<file path="config.mk">
export PLATFORM = asap7
export DESIGN_NAME = riscv_run_ctrl
export DESIGN_NICKNAME = d
export VERILOG_FILES = /design/src/rtl/riscv_run_ctrl.sv
export SDC_FILE = /design/constraint.sdc
export NUM_CORES = 1
export LEC_CHECK = 0
export ABC_AREA = 1
export BUFFER_PORTS_ARGS = -buffer_cell BUFx2_ASAP7_75t_R
export CAP_MARGIN = 20
export CORE_UTILIZATION = 45
export CORNER = BC
export DETAILED_ROUTE_END_ITERATION = 10
export PLACE_DENSITY = 0.79
export SKIP_LAST_GASP = 1
export SYNTH_ARGS = -nofsm -noshare
export SYNTH_HDL_FRONTEND = slang
export SYNTH_SLANG_ARGS = --single-unit
</file>
<file path="constraint.sdc">
# times in ps, capacitances in fF
create_clock -name clk -period 196 [get_ports clk]
set_clock_uncertainty 5 [all_clocks]
set_input_delay 19.6 -clock clk [delete_from_list [all_inputs] [get_ports clk]]
set_output_delay 19.6 -clock clk [all_outputs]
set_load 1 [all_outputs]
</file>
<file path="src/rtl/riscv_run_ctrl.sv">
// Run controller for the single-cycle RISC-V core: IMEM program load, timed core reset
// release, halt-store detection and run-cycle counting. Define RUN_CTRL_WATCHDOG_EN for the run watchdog.
module riscv_run_ctrl #(
   parameter int unsigned DW         = 32,
   parameter int unsigned AW         = 32,
   parameter int unsigned IMEM_WORDS = 64,
   parameter int unsigned RST_CYCLES = 2,
   parameter int unsigned HALT_ADDR  = 100,
   parameter int unsigned HALT_VALUE = 25,
   parameter int unsigned MAX_CYCLES = 1000,
   parameter int unsigned CNT_W      = 32
) (
   input  logic                          clk,
   input  logic                          reset,
   input  logic                          cmd_load,
   input  logic                          cmd_run,
   input  logic                          ld_valid,
   input  logic [DW-1:0]                 ld_data,
   input  logic                          ld_last,
   output logic                          ld_ready,
   output logic                          imem_we,
   output logic [$clog2(IMEM_WORDS):0]   imem_addr,
   output logic [DW-1:0]                 imem_wdata,
   output logic                          core_reset,
   input  logic                          dmem_we,
   input  logic [AW-1:0]                 dmem_addr,
   input  logic [DW-1:0]                 dmem_wdata,
   output logic                          busy,
   output logic                          done,
   output logic                          fault,
   output logic [CNT_W-1:0]              cycle_count,
   output logic [$clog2(IMEM_WORDS):0]   words_loaded
);

   localparam int unsigned IW = $clog2(IMEM_WORDS) + 1;
   localparam int unsigned HW = (RST_CYCLES > 1) ? $clog2(RST_CYCLES) : 1;
   localparam logic [IW-1:0]    FULL      = IW'(IMEM_WORDS);
   localparam logic [HW-1:0]    HOLD_INIT = HW'(RST_CYCLES - 1);
   localparam logic [CNT_W-1:0] WD_LIMIT  = CNT_W'(MAX_CYCLES - 1);

`ifdef RUN_CTRL_WATCHDOG_EN
   localparam bit WD_EN = 1'b1;
`else
   localparam bit WD_EN = 1'b0;
`endif

   typedef enum logic [2:0] {
      S_IDLE,
      S_LOAD,
      S_HOLD,
      S_RUN,
      S_DONE,
      S_FAULT
   } state_t;

   state_t        state, state_nx;
   logic [HW-1:0] hold_cnt;
   logic          xfer;
   logic          halt;
   logic          watchdog;

   assign halt     = dmem_we && (dmem_addr == AW'(HALT_ADDR)) && (dmem_wdata == DW'(HALT_VALUE));
   assign watchdog = WD_EN && (cycle_count == WD_LIMIT);

   // Status outputs decode the state register only, so they never see the inputs.
   assign busy       = (state == S_LOAD) || (state == S_HOLD) || (state == S_RUN);
   assign done       = (state == S_DONE);
   assign fault      = (state == S_FAULT);
   assign core_reset = (state != S_RUN);

   always_comb begin
      state_nx   = state;
      ld_ready   = (state == S_LOAD) && (words_loaded < FULL);
      xfer       = ld_valid && ld_ready;
      imem_we    = xfer;
      imem_addr  = words_loaded;
      imem_wdata = ld_data;
      case (state)
         S_IDLE, S_DONE, S_FAULT: begin
            if (cmd_load)
               state_nx = S_LOAD;
            else if (cmd_run)
               state_nx = S_HOLD;
         end
         S_LOAD: begin
            // A full IMEM without ld_last spends one cycle with ld_ready low, then faults.
            if (words_loaded == FULL)
               state_nx = S_FAULT;
            else if (xfer && ld_last)
               state_nx = S_IDLE;
         end
         S_HOLD: begin
            if (hold_cnt == '0)
               state_nx = S_RUN;
         end
         S_RUN: begin
            if (halt)
               state_nx = S_DONE;
            else if (watchdog)
               state_nx = S_FAULT;
         end
         default: state_nx = S_IDLE;
      endcase
   end

   always_ff @(posedge clk) begin
      if (reset) begin
         state        <= S_IDLE;
         hold_cnt     <= '0;
         cycle_count  <= '0;
         words_loaded <= '0;
      end else begin
         state <= state_nx;
         case (state)
            S_IDLE, S_DONE, S_FAULT: begin
               if (cmd_load) begin
                  words_loaded <= '0;
               end else if (cmd_run) begin
                  cycle_count <= '0;
                  hold_cnt    <= HOLD_INIT;
               end
            end
            S_LOAD: begin
               if (xfer)
                  words_loaded <= words_loaded + IW'(1);
            end
            S_HOLD: begin
               if (hold_cnt != '0)
                  hold_cnt <= hold_cnt - HW'(1);
            end
            S_RUN: begin
               if (cycle_count != '1)
                  cycle_count <= cycle_count + CNT_W'(1);
            end
            default: ;
         endcase
      end
   end

endmodule

</file>
==> results.md, run 1 <==
- Placement Cell Area: 67.2 sq um
- Pwr dens: 16,900 mW/mm^2
- Yosys warnings: 1
- Max Clk Rate: 4.99 GHz
- HP Class: in2reg
- Remaining Overflow, GRT: 0
- Slew Viols, Final: 0
- Hold Crit Depth: 6
- Via count: 4,441
- Crit Path Max Fanout: 7
- R2r setup slk: -4 ps
- Vias in the first global route: 4,493
- Mean post-synth cell area: 0.107 sq um
- Synth Flop Type: DFFHQNx1
- Beginning of the worst hold path: cmd_run
- Cell Area, Synth: 55.1 sq um
- Largest net degree at the start of global routing: 33
- Sequential standard cell area: 12.6 sq um
- Initial core utilization: 46.3%
- Routed length per placed instance: 1.56 microns
- Antenna-violating nets left: 0
- First-pass GRT wire length: 1880 microns
- Max Root-Sink Buffers: 2
- N_diodes: 0
- Worst Tran Pin Value: 113 ps
- # Max-Cap Violations: 0
- M2 wire length: 400 microns
- Initial DRC count: 30
- H-tree levels: 2
- DRC Markers: 0
- Static Leak: 47.9 nW
- Drt pass-1 iters: 3
- Multi-input gate area: 35.5 sq um
- Die X: 13.1 microns
- Die ar.: 171 sq um
- Relative slew margins: 64.8%
- Vias/cell: 5.95
- I/O pin total: 187
- Clk pin slew, worst setup/hold paths: 21 ps
- DR top layer: M6
- Post-synthesis cell type count: 30
- Arrival time worst endpoint: 226 ps
- Reg2Reg Depth: 10
- Tot GR Track Use: 8.41%
- Period utilization: 102%
- Die Span Y: 13.1 microns
- Clock latency on the worst-skew pair: 44 ps
- Share of the yosys chip area belonging to registers: 22.8%
- Setup total negative slack: -88.7 ps
- M3 wire len: 576 microns
- Number of clock sinks: 43
- Peak VDD IR: 6.99 mV
- Core area: 119 sq um
- Critical Path Start Type: register
- Min Tclk post-route: 200 ps
- Fill cell count: 656
- Ys async rst share: 0%
- Post-route cell area: 70.2 sq um
- RR Endpoint: cycle_count[8]
- RSZ-0062 raised after global routing: yes
- Failing checks: setup timing
- Seq cells post-synth: 43
- Post-Syn Nets: 620
- Final Hold Fails: 0
- DP Wirelength: 980 microns
- CTS Buf Count: 5
- Crit end category: register
- CTS tree: done
- R2r startpoint: state[2]
- Setup WS post-layout: -4.32 ps
- Critical path required time: 222 ps
- Net count, final: 768
- Setup violators final: 30
- Hold EP: state[1]
- DR WL M4: 150 microns
- RePlAce Congestion: 0.565
- Kind of critical path: reg2reg
- Area grow syn2layout: 27.4%
- Port Buffers: 122
- Cells after synthesis: 517
- Clock Root Buffer: BUFx4
- Layout cell share with drive strength beyond 1: 40.5%
- DRT Wirelength: 1160 microns
- Status: finished, violations left
- Core Rows: 40
cell usage after synthesis (2+ instances only):
cell      number  share of area, %
NOR2x1        90                14
NAND2x1       85                13
INVx1         64               5.1
BUFx2         44               5.8
DFFHQNx1      43                23
AOI21x1       40               8.5
AND2x2        29               4.6
OAI21x1       23               4.9
AND3x1        20               3.2
AO21x1        12               1.9
NAND3x1       10               2.9
XOR2x2         8               2.3
INVx2          7              0.74
OR4x1          6               1.1
BUFx6f         4               1.1
OR2x2          4              0.64
AND4x1         3              0.56
NAND2x2        3              0.79
NOR2x2         3              0.79
NOR3x1         3              0.87
OA21x2         3              0.56
OR5x1          3              0.64
AOI211x1       2              0.64
BUFx3          2              0.32
placed cells by master (no fill, tap or decap):
cell      synthesis  final
AND3x4            0      2
AO21x1           12     12
OR5x1             3      3
NOR3x1            3      3
NOR2x1           90     89
INVx4             1      1
OR2x2             4      4
AND3x1           20     17
BUFx2            44    123
INVx3             0      3
BUFx6f            4      5
INVx2             7      6
AOI211x1          2      2
OAI22x1           1      1
NAND2x2           3      7
DFFHQNx2          0      1
BUFx12            0      1
NOR2x2            3      4
NAND2x1          85     81
OR4x1             6      6
OA21x2            3      3
AND2x2           29     29
BUFx3             2     64
XOR2x2            8      8
AND4x1            3      3
BUFx4             1      5
BUFx4f            0      1
AOI21x1          40     40
OAI21x1          23     23
DFFHQNx1         43     42
OR4x2             1      1
BUFx12f           1      1
INVx1            64     63
NAND3x1          10     10
AOI22x1           1      1
AND3x2            0      1
repair_timing:
| action | CTS | global route |
|---|---|---|
| setup endpoints to repair | 21 | 38 |
| setup buffers | 9 | 7 |
| hold buffers | 1 | 0 |
| pin swaps | 3 | 4 |
| gates resized for setup | 11 | 4 |
| endpoints found under the hold margin | 1 | 0 |
metrics by stage:
step / utilization (%) / instances / hold WS (ps) / worst slack (ps) / power, mW
2_1_floorplan: - / 517 / 27.1 / -14.9 / 0.773
3_3_place_gp: 56.4 / 723 / 34.2 / -0.409 / 0.897
3_5_place_dp: 56.4 / 723 / 34.2 / -3.49 / 0.903
4_1_cts: 58.5 / 741 / 9.41 / -2.28 / 1.17
5_1_grt: 59.0 / 746 / 10.3 / -7.25 / 1.22
6_report: 59.0 / 746 / 9.47 / -4.32 / 1.18
final cells by class:
class | count | area share, %
Sequential cell | 43 | 17.9
Clock buffer | 7 | 1.23
Tap cell | 80 | 3.32
Multi-Input combinational cell | 350 | 50.5
Timing Repair Buffer | 193 | 22.2
Clock inverter | 1 | 0.104
Inverter | 72 | 4.76
layer usage:
metal	vias up	GRT usage (%)
M1	1870	-
M2	2224	16.3
M3	236	17.9
M4	93	4.74
M5	18	1.75
M6	0	0.376
M7	-	0
flip-flops by register name, indices dropped and copies added (netlist names):
signal	count
cycle_count	32
hold_cnt	1
imem_addr	7
state	3
where the power goes:
part	total (mW)	internal [mW]	leakage, nW	switching (mW)
registers	0.383	0.362	7.12	0.0212
clock network	0.227	0.111	0.745	0.116
logic	0.575	0.276	40.0	0.298
worst max-delay path by stage:
stage / from / endpoint / slack, ps
3_3_place_gp: cycle_count[4] / cycle_count[2] / -0.4
6_report: state[2] / cycle_count[8] / -4
3_5_place_dp: cycle_count[4] / cycle_count[2] / -3
5_1_grt: state[2] / cycle_count[26] / -7
4_1_cts: state[2] / cycle_count[1] / -2
2_1_floorplan: cycle_count[0] / cycle_count[30] / -15
worst max-delay path, stage by stage, from the launching register on:
cell	delay, ps
DFFHQNx1	51
INVx1	12
OA21x2	20
NAND2x1	10
INVx1	10
NAND2x1	17
NAND2x2	11
INVx4	11
BUFx6f	17
NAND2x1	8
AOI21x1	9
cells by family (layout without fill, tap and decap cells):
kind of cell,Yosys count,after routing,synth area share (%)
DFF,43,43,22.8
and+or+nand+nor,260,260,44.1
xor gates and xnor gates,8,8,2.33
buffers and inverters,124,273,13.8
AOI/OAI and AO/OA,82,82,17.0
Note: power is estimated with default switching activity, not from simulation.
==> run 2: changes to the inputs <==
--- a/config.mk
+++ b/config.mk
@@ -8,10 +8,11 @@
 export ABC_AREA = 1
 export BUFFER_PORTS_ARGS = -buffer_cell BUFx2_ASAP7_75t_R
 export CAP_MARGIN = 20
-export CORE_UTILIZATION = 45
+export CORE_ASPECT_RATIO = 1.25
+export CORE_UTILIZATION = 50
 export CORNER = BC
 export DETAILED_ROUTE_END_ITERATION = 10
-export PLACE_DENSITY = 0.79
+export PLACE_DENSITY = 0.83
 export SKIP_LAST_GASP = 1
 export SYNTH_ARGS = -nofsm -noshare
 export SYNTH_HDL_FRONTEND = slang
==> constraint.sdc (replaced) <==
# times in ps, capacitances in fF
create_clock -name clk -period 190 [get_ports clk]
set_clock_uncertainty 5 [all_clocks]
set_input_delay 19 -clock clk [delete_from_list [all_inputs] [get_ports clk]]
set_output_delay 19 -clock clk [all_outputs]
set_load 1 [all_outputs]
==> run 2 against run 1 <==
Against the previous run: critical path type unchanged; clock power barely moved; register-to-register slack got worse by 4 ps; sequential share of layout area fell by 0.56 points; first-iteration DRC count rose by 57%; non-clock buffer count increased by 13; via count is 2.3% higher; wire length grew 5.1%; the flow still finishes with violations (setup timing); worst hold slack improved by 1.5 ps.
==> results.md, run 2 (synthesis gave the netlist of run 1 again) <==
- Post-route cell area: 72.4 sq um (was 70.2 sq um)
- Arrival time worst endpoint: 223 ps (was 226 ps)
- Failing checks: setup timing (unchanged)
- Beginning of the worst hold path: ld_last (was cmd_run)
- Setup total negative slack: -201 ps (was -88.7 ps)
- Total Power: 1.28 mW (was 1.18 mW)
- Most common cell after layout, fill and taps aside: BUFx2 (unchanged)
- Critical Path Start Type: register (unchanged)
- CTS Buf Count: 5 (unchanged)
- Layout cell share with drive strength beyond 1: 42.7% (was 40.5%)
- Net count, final: 781 (was 768)
- Crit path launch: state[2] (unchanged)
- Status: finished, violations left (unchanged)
- Routed length per placed instance: 1.60 microns (was 1.56 microns)
- H-tree levels: 2 (unchanged)
- CP max stage delay: 42 ps (was 51 ps)
- Max Root-Sink Buffers: 2 (unchanged)
- Static Leak: 51.1 nW (was 47.9 nW)
- CP max-delay cell: DFFHQNx1 (unchanged)
- # Max-Cap Violations: 0 (unchanged)
- Relative slew margins: 65.8% (was 64.8%)
- Initial core utilization: 50.8% (was 46.3%)
- Kind of critical path: reg2reg (unchanged)
- Die X: 11.4 microns (was 13.1 microns)
- HP Class: in2reg (unchanged)
- Commonest non-fill, non-tap cells in the layout: BUFx2, NOR2x1, NAND2x1, BUFx3, INVx1 (unchanged)
- Clk pin slew, worst setup/hold paths: 19 ps (was 21 ps)
- Vias/cell: 5.94 (was 5.95)
- R2r startpoint: state[2] (unchanged)
- Die ar.: 156 sq um (was 171 sq um)
- Largest register FFs: 32 (unchanged)
- DRC Markers: 0 (unchanged)
- Buf/Inv on CP: 5 (was 4)
- Final core utilization: 66.8% (was 59.0%)
- Remaining Overflow, GRT: 0 (unchanged)
- Final cell count without fillers: 765 (was 746)
- Largest net degree at the start of global routing: 33 (unchanged)
- Pwr dens: 17,700 mW/mm^2 (was 16,900 mW/mm^2)
- Min Tclk post-route: 198 ps (was 200 ps)
- Setup WS post-layout: -8.25 ps (was -4.32 ps)
- M3 wire len: 668 microns (was 576 microns)
- I/O pin total: 187 (unchanged)
- M2 wire length: 353 microns (was 400 microns)
- Core Rows: 43 (was 40)
- Peak VDD IR: 7.65 mV (was 6.99 mV)
- RSZ-0062 raised after global routing: yes (unchanged)
- Max Clk Rate: 5.04 GHz (was 4.99 GHz)
- Area grow syn2layout: 31.5% (was 27.4%)
- Period utilization: 104% (was 102%)
- Cell Chain, Critical Path: BUFx3 -> INVx2 -> OA21x2 -> NAND2x1 -> INVx1 -> NAND2x1 -> NAND2x2 -> INVx4 -> BUFx12f -> NAND2x1 -> AOI21x1 (was INVx1 -> OA21x2 -> NAND2x1 -> INVx1 -> NAND2x1 -> NAND2x2 -> INVx4 -> BUFx6f -> NAND2x1 -> AOI21x1)
- Clock latency on the worst-skew pair: 44 ps (about the same)
- DP Cell Count: 746 (was 723)
- Tot GR Track Use: 9.60% (was 8.41%)
- N_diodes: 0 (unchanged)
- Initial DRC count: 47 (was 30)
- Final Hold Fails: 0 (unchanged)
- Setup slack after placement: -7.06 ps (was -3.49 ps)
- Drt pass-1 iters: 4 (was 3)
- RePlAce Congestion: 0.575 (was 0.565)
- Crit Path Max Fanout: 9 (was 7)
- First-pass GRT wire length: 1960 microns (was 1880 microns)
- Core area: 108 sq um (was 119 sq um)
- Hold WS: 10.9 ps (was 9.47 ps)
- Critical path required time: 214 ps (was 222 ps)
- CTS tree: done (unchanged)
- Number of clock sinks: 43 (unchanged)
- Die Span Y: 13.7 microns (was 13.1 microns)
- Slew Viols, Final: 0 (unchanged)
- Register with the most flip-flops: cycle_count (unchanged)
- DR WL M4: 135 microns (was 150 microns)
- DP Wirelength: 1030 microns (was 980 microns)
- Port Buffers: 122 (unchanged)
- DRT Wirelength: 1220 microns (was 1160 microns)
- Via count: 4,543 (was 4,441)
- Vias in the first global route: 4,708 (was 4,493)
- Worst Tran Pin Value: 109 ps (was 113 ps)
- Placement Cell Area: 69.0 sq um (was 67.2 sq um)
- Antenna-violating nets left: 0 (unchanged)
- Crit path max-delay family: buffers and inverters (was flip-flops)
- CP most frequent cell: NAND2x1 (unchanged)
- Clock Root Buffer: BUFx4 (unchanged)
- Crit end category: register (unchanged)
- Setup violators final: 33 (was 30)
==> run 2: cell count changes in the layout (fill, tap and decap cells not counted), moves of 3 or more <==
cell / before / now
BUFx3: 64 / 71
BUFx6f: 5 / 11
INVx1: 63 / 60
INVx2: 6 / 9
NAND2x1: 81 / 78
NAND2x2: 7 / 10
==> run 2: tightest hold or removal path: stages <==
cell and delay, ps:
BUFx2 12, NAND2x2 8, BUFx6f 12, AOI22x1 6
NAND2x1 8, AOI21x1 6
==> run 2: timing repair <==
action,CTS,global route
endpoints found under the hold margin,1,0
resized for setup,13,18
hold buffers,1,0
endpoints found under the setup margin,17,41
setup buffers,6,4
pin swaps,4,7
==> run 2: cell type report <==
type / instances / area, sq um
repair buffers: 206 / 17.2
fillers: 580 / 36.0
inverters: 72 / 3.38
clock buffers: 8 / 0.889
flip-flops and latches: 43 / 12.6
well taps: 86 / 2.51
multi-input cells: 350 / 35.9
==> run 2: report_power, final <==
group | switching [mW] | total (mW) | internal (mW)
sequential | 0.0157 | 0.389 | 0.374
combinational | 0.333 | 0.665 | 0.332
clock | 0.115 | 0.227 | 0.112
==> run 2: routing by layer <==
metal / GRT usage (%) / up-vias / part of all wire, %
M5: 3.14 / 18 / 5.1
M7: 0 / - / 0
M4: 4.51 / 106 / 11
M3: 22.1 / 242 / 55
M6: 0.425 / 0 / 0.25
M1: - / 1895 / -
M2: 16.2 / 2282 / 29
==> run 2: worst paths after layout <==
path / end / slack [ps] / depth (start not counted)
max: cycle_count[29] / -8 / 11
min: state[1] / 11 / 6
max reg2reg: cycle_count[29] / -8 / 11
min reg2reg: hold_cnt / 41 / 1
==> run 3: changes to the inputs <==
--- a/config.mk
+++ b/config.mk
@@ -12,6 +12,7 @@
 export CORE_UTILIZATION = 50
 export CORNER = BC
 export DETAILED_ROUTE_END_ITERATION = 10
+export MAX_ROUTING_LAYER = M5
 export PLACE_DENSITY = 0.83
 export SKIP_LAST_GASP = 1
 export SYNTH_ARGS = -nofsm -noshare
==> run 3 against run 2 <==
Against the previous run: the flow still finishes with violations (setup timing); final cell count grew 0.52%; non-clock buffer count is 5 higher; power fell by 3.5%; die area is the same; sequential share of layout area is essentially flat; critical path type unchanged; critical endpoint is now cycle_count[20].
==> results.md, run 3 (synthesis gave the netlist of run 1 again) <==
- Status: finished, violations left (unchanged)
- Failing checks: setup timing (unchanged)
- DRC Markers: 0 (unchanged)
- Max Root-Sink Buffers: 2 (unchanged)
- DR top layer: M5 (was M6)
- Core area: 108 sq um (unchanged)
- Core Rows: 43 (unchanged)
- N_diodes: 0 (unchanged)
- Clock Root Buffer: BUFx4 (unchanged)
- Total Power: 1.24 mW (was 1.28 mW)
- Final Hold Fails: 0 (unchanged)
- CP max stage delay: 42 ps (about the same)
- CTS Buf Count: 5 (unchanged)
- Kind of critical path: reg2reg (unchanged)
- Antenna-violating nets left: 0 (unchanged)
- Clock latency on the worst-skew pair: 43 ps (was 44 ps)
- Number of clock sinks: 43 (unchanged)
- Peak VDD IR: 6.00 mV (was 7.65 mV)
- Cell-internal power: 0.774 mW (was 0.817 mW)
- CTS tree: done (unchanged)
- Setup violators final: 33 (unchanged)
- Commonest non-fill, non-tap cells in the layout: BUFx2, NOR2x1, NAND2x1, BUFx3, INVx1 (unchanged)
- Min Tclk post-route: 199 ps (was 198 ps)
- Slew Viols, Final: 0 (unchanged)
- Port Buffers: 122 (unchanged)
- Vias in the first global route: 4,777 (was 4,708)
- DR WL M4: 109 microns (was 135 microns)
- First-pass GRT wire length: 2020 microns (was 1960 microns)
- I/O pin total: 187 (unchanged)
- Initial DRC count: 47 (unchanged)
- Die X: 11.4 microns (unchanged)
- DP Wirelength: 1010 microns (was 1030 microns)
- Register with the most flip-flops: cycle_count (unchanged)
- H-tree levels: 2 (unchanged)
- Vias/cell: 5.96 (was 5.94)
- Worst Tran Pin Value: 111 ps (was 109 ps)
- Remaining Overflow, GRT: 0 (unchanged)
- CP most frequent cell: NAND2x1 (unchanged)
- Critical path required time: 216 ps (was 214 ps)
- Area grow syn2layout: 31.4% (was 31.5%)
- M3 wire len: 670 microns (was 668 microns)
- Crit Path Max Fanout: 7 (was 9)
- DRT Wirelength: 1230 microns (was 1220 microns)
- Initial core utilization: 50.8% (unchanged)
- DP Cell Count: 746 (unchanged)
- Buf/Inv on CP: 5 (unchanged)
- Die ar.: 156 sq um (unchanged)
- Crit end category: register (unchanged)
- Period utilization: 105% (was 104%)
- Tot GR Track Use: 12.8% (was 9.60%)
- HP Class: in2reg (unchanged)
- Largest register FFs: 32 (unchanged)
- # Max-Cap Violations: 0 (unchanged)
- Relative slew margins: 65.4% (was 65.8%)
- Critical Path Start Type: register (unchanged)
- Seq pwr share: 31.5% (was 30.4%)
- M2 wire length: 384 microns (was 353 microns)
- Clock share of power: 15.3% (was 17.7%)
- CP max-delay cell: DFFHQNx1 (unchanged)
- Total net switching power: 0.462 mW (was 0.463 mW)
- Largest net degree at the start of global routing: 33 (unchanged)
- Net count, final: 786 (was 781)
- Static Leak: 51.2 nW (was 51.1 nW)
- Combinational group share of total power: 53.2% (was 51.9%)
- Setup total negative slack: -240 ps (was -201 ps)
- Setup WS post-layout: -9.17 ps (was -8.25 ps)
- Arrival time worst endpoint: 225 ps (was 223 ps)
- Via count: 4,586 (was 4,543)
- Layout cell share with drive strength beyond 1: 43.2% (was 42.7%)
- Routed length per placed instance: 1.59 microns (was 1.60 microns)
- RePlAce Congestion: 0.638 (was 0.575)
- Clk pin slew, worst setup/hold paths: 19 ps (about the same)
- Die Span Y: 13.7 microns (unchanged)
- Final cell count without fillers: 769 (was 765)
- Drt pass-1 iters: 3 (was 4)
- Most common cell after layout, fill and taps aside: BUFx2 (unchanged)
- RSZ-0062 raised after global routing: yes (unchanged)
- Crit path max-delay family: buffers and inverters (unchanged)
- Max Clk Rate: 5.02 GHz (was 5.04 GHz)
- Cell Chain, Critical Path: BUFx3 -> INVx2 -> OA21x2 -> NAND2x1 -> INVx1 -> NAND2x1 -> NAND2x2 -> INVx4 -> BUFx6f -> NAND2x1 -> AOI21x1 (was BUFx3 -> INVx2 -> OA21x2 -> NAND2x1 -> INVx1 -> NAND2x1 -> NAND2x2 -> INVx4 -> BUFx12f -> NAND2x1 -> AOI21x1)
- Pwr dens: 17,100 mW/mm^2 (was 17,700 mW/mm^2)
- Switching Fraction: 37.4% (was 36.2%)
- Hold WS: 9.83 ps (was 10.9 ps)
-- run 3: worst paths after layout --
check	from	endpoint	slack (ps)	cells past startpoint
max	state[2]	cycle_count[20]	-9	11
min	reset	state[2]	10	4
max reg2reg	state[2]	cycle_count[20]	-9	11
min reg2reg	hold_cnt	hold_cnt	40	1
-- run 3: final cells by class --
cell class / count / area, sq um
well taps: 86 / 2.51
multi-input cells: 350 / 35.8
repair buffers: 211 / 17.5
flip-flops and latches: 43 / 12.6
fillers: 569 / 36.1
clock buffers: 7 / 0.656
inverters: 72 / 3.40
-- run 3: timing repair --
action | CTS | global route
pin swaps | 3 | 7
hold buffers | 1 | 0
gates cloned | 1 | 0
setup buffers | 8 | 7
setup endpoints to repair | 18 | 40
resized for setup | 20 | 9
hold endpoints to repair | 1 | 0
-- run 3: tightest hold or removal path, cell delays in order --
cell and delay [ps]:
BUFx2 11, INVx1 22, OAI21x1 10, NOR2x1 7
-- run 3: power groups by stage --
stage	clock network, mW	logic [mW]	registers [mW]
final	0.189	0.658	0.390
after global routing	0.200	0.683	0.391
after CTS	0.188	0.624	0.390
after detailed placement	0	0.562	0.409
after global placement	0	0.555	0.409
after floorplan	0	0.389	0.408
-- run 3: metrics by stage --
step | instance area, sq um | util (%) | setup WS (ps)
global route | 72.4 | 66.8 | -16.2
detailed placement | 69.0 | 63.6 | -7.19
global placement | 69.0 | 63.6 | -3.49
CTS | 71.5 | 65.9 | -7.69
floorplan | 55.1 | - | -20.9
finish | 72.4 | 66.8 | -9.17
-- run 3: layer usage --
layer,up-vias,GRT usage (%)
M7,-,-
M6,0,-
M5,0,2.98
M4,125,3.45
M3,242,22.7
M2,2315,18.1
M1,1904,-
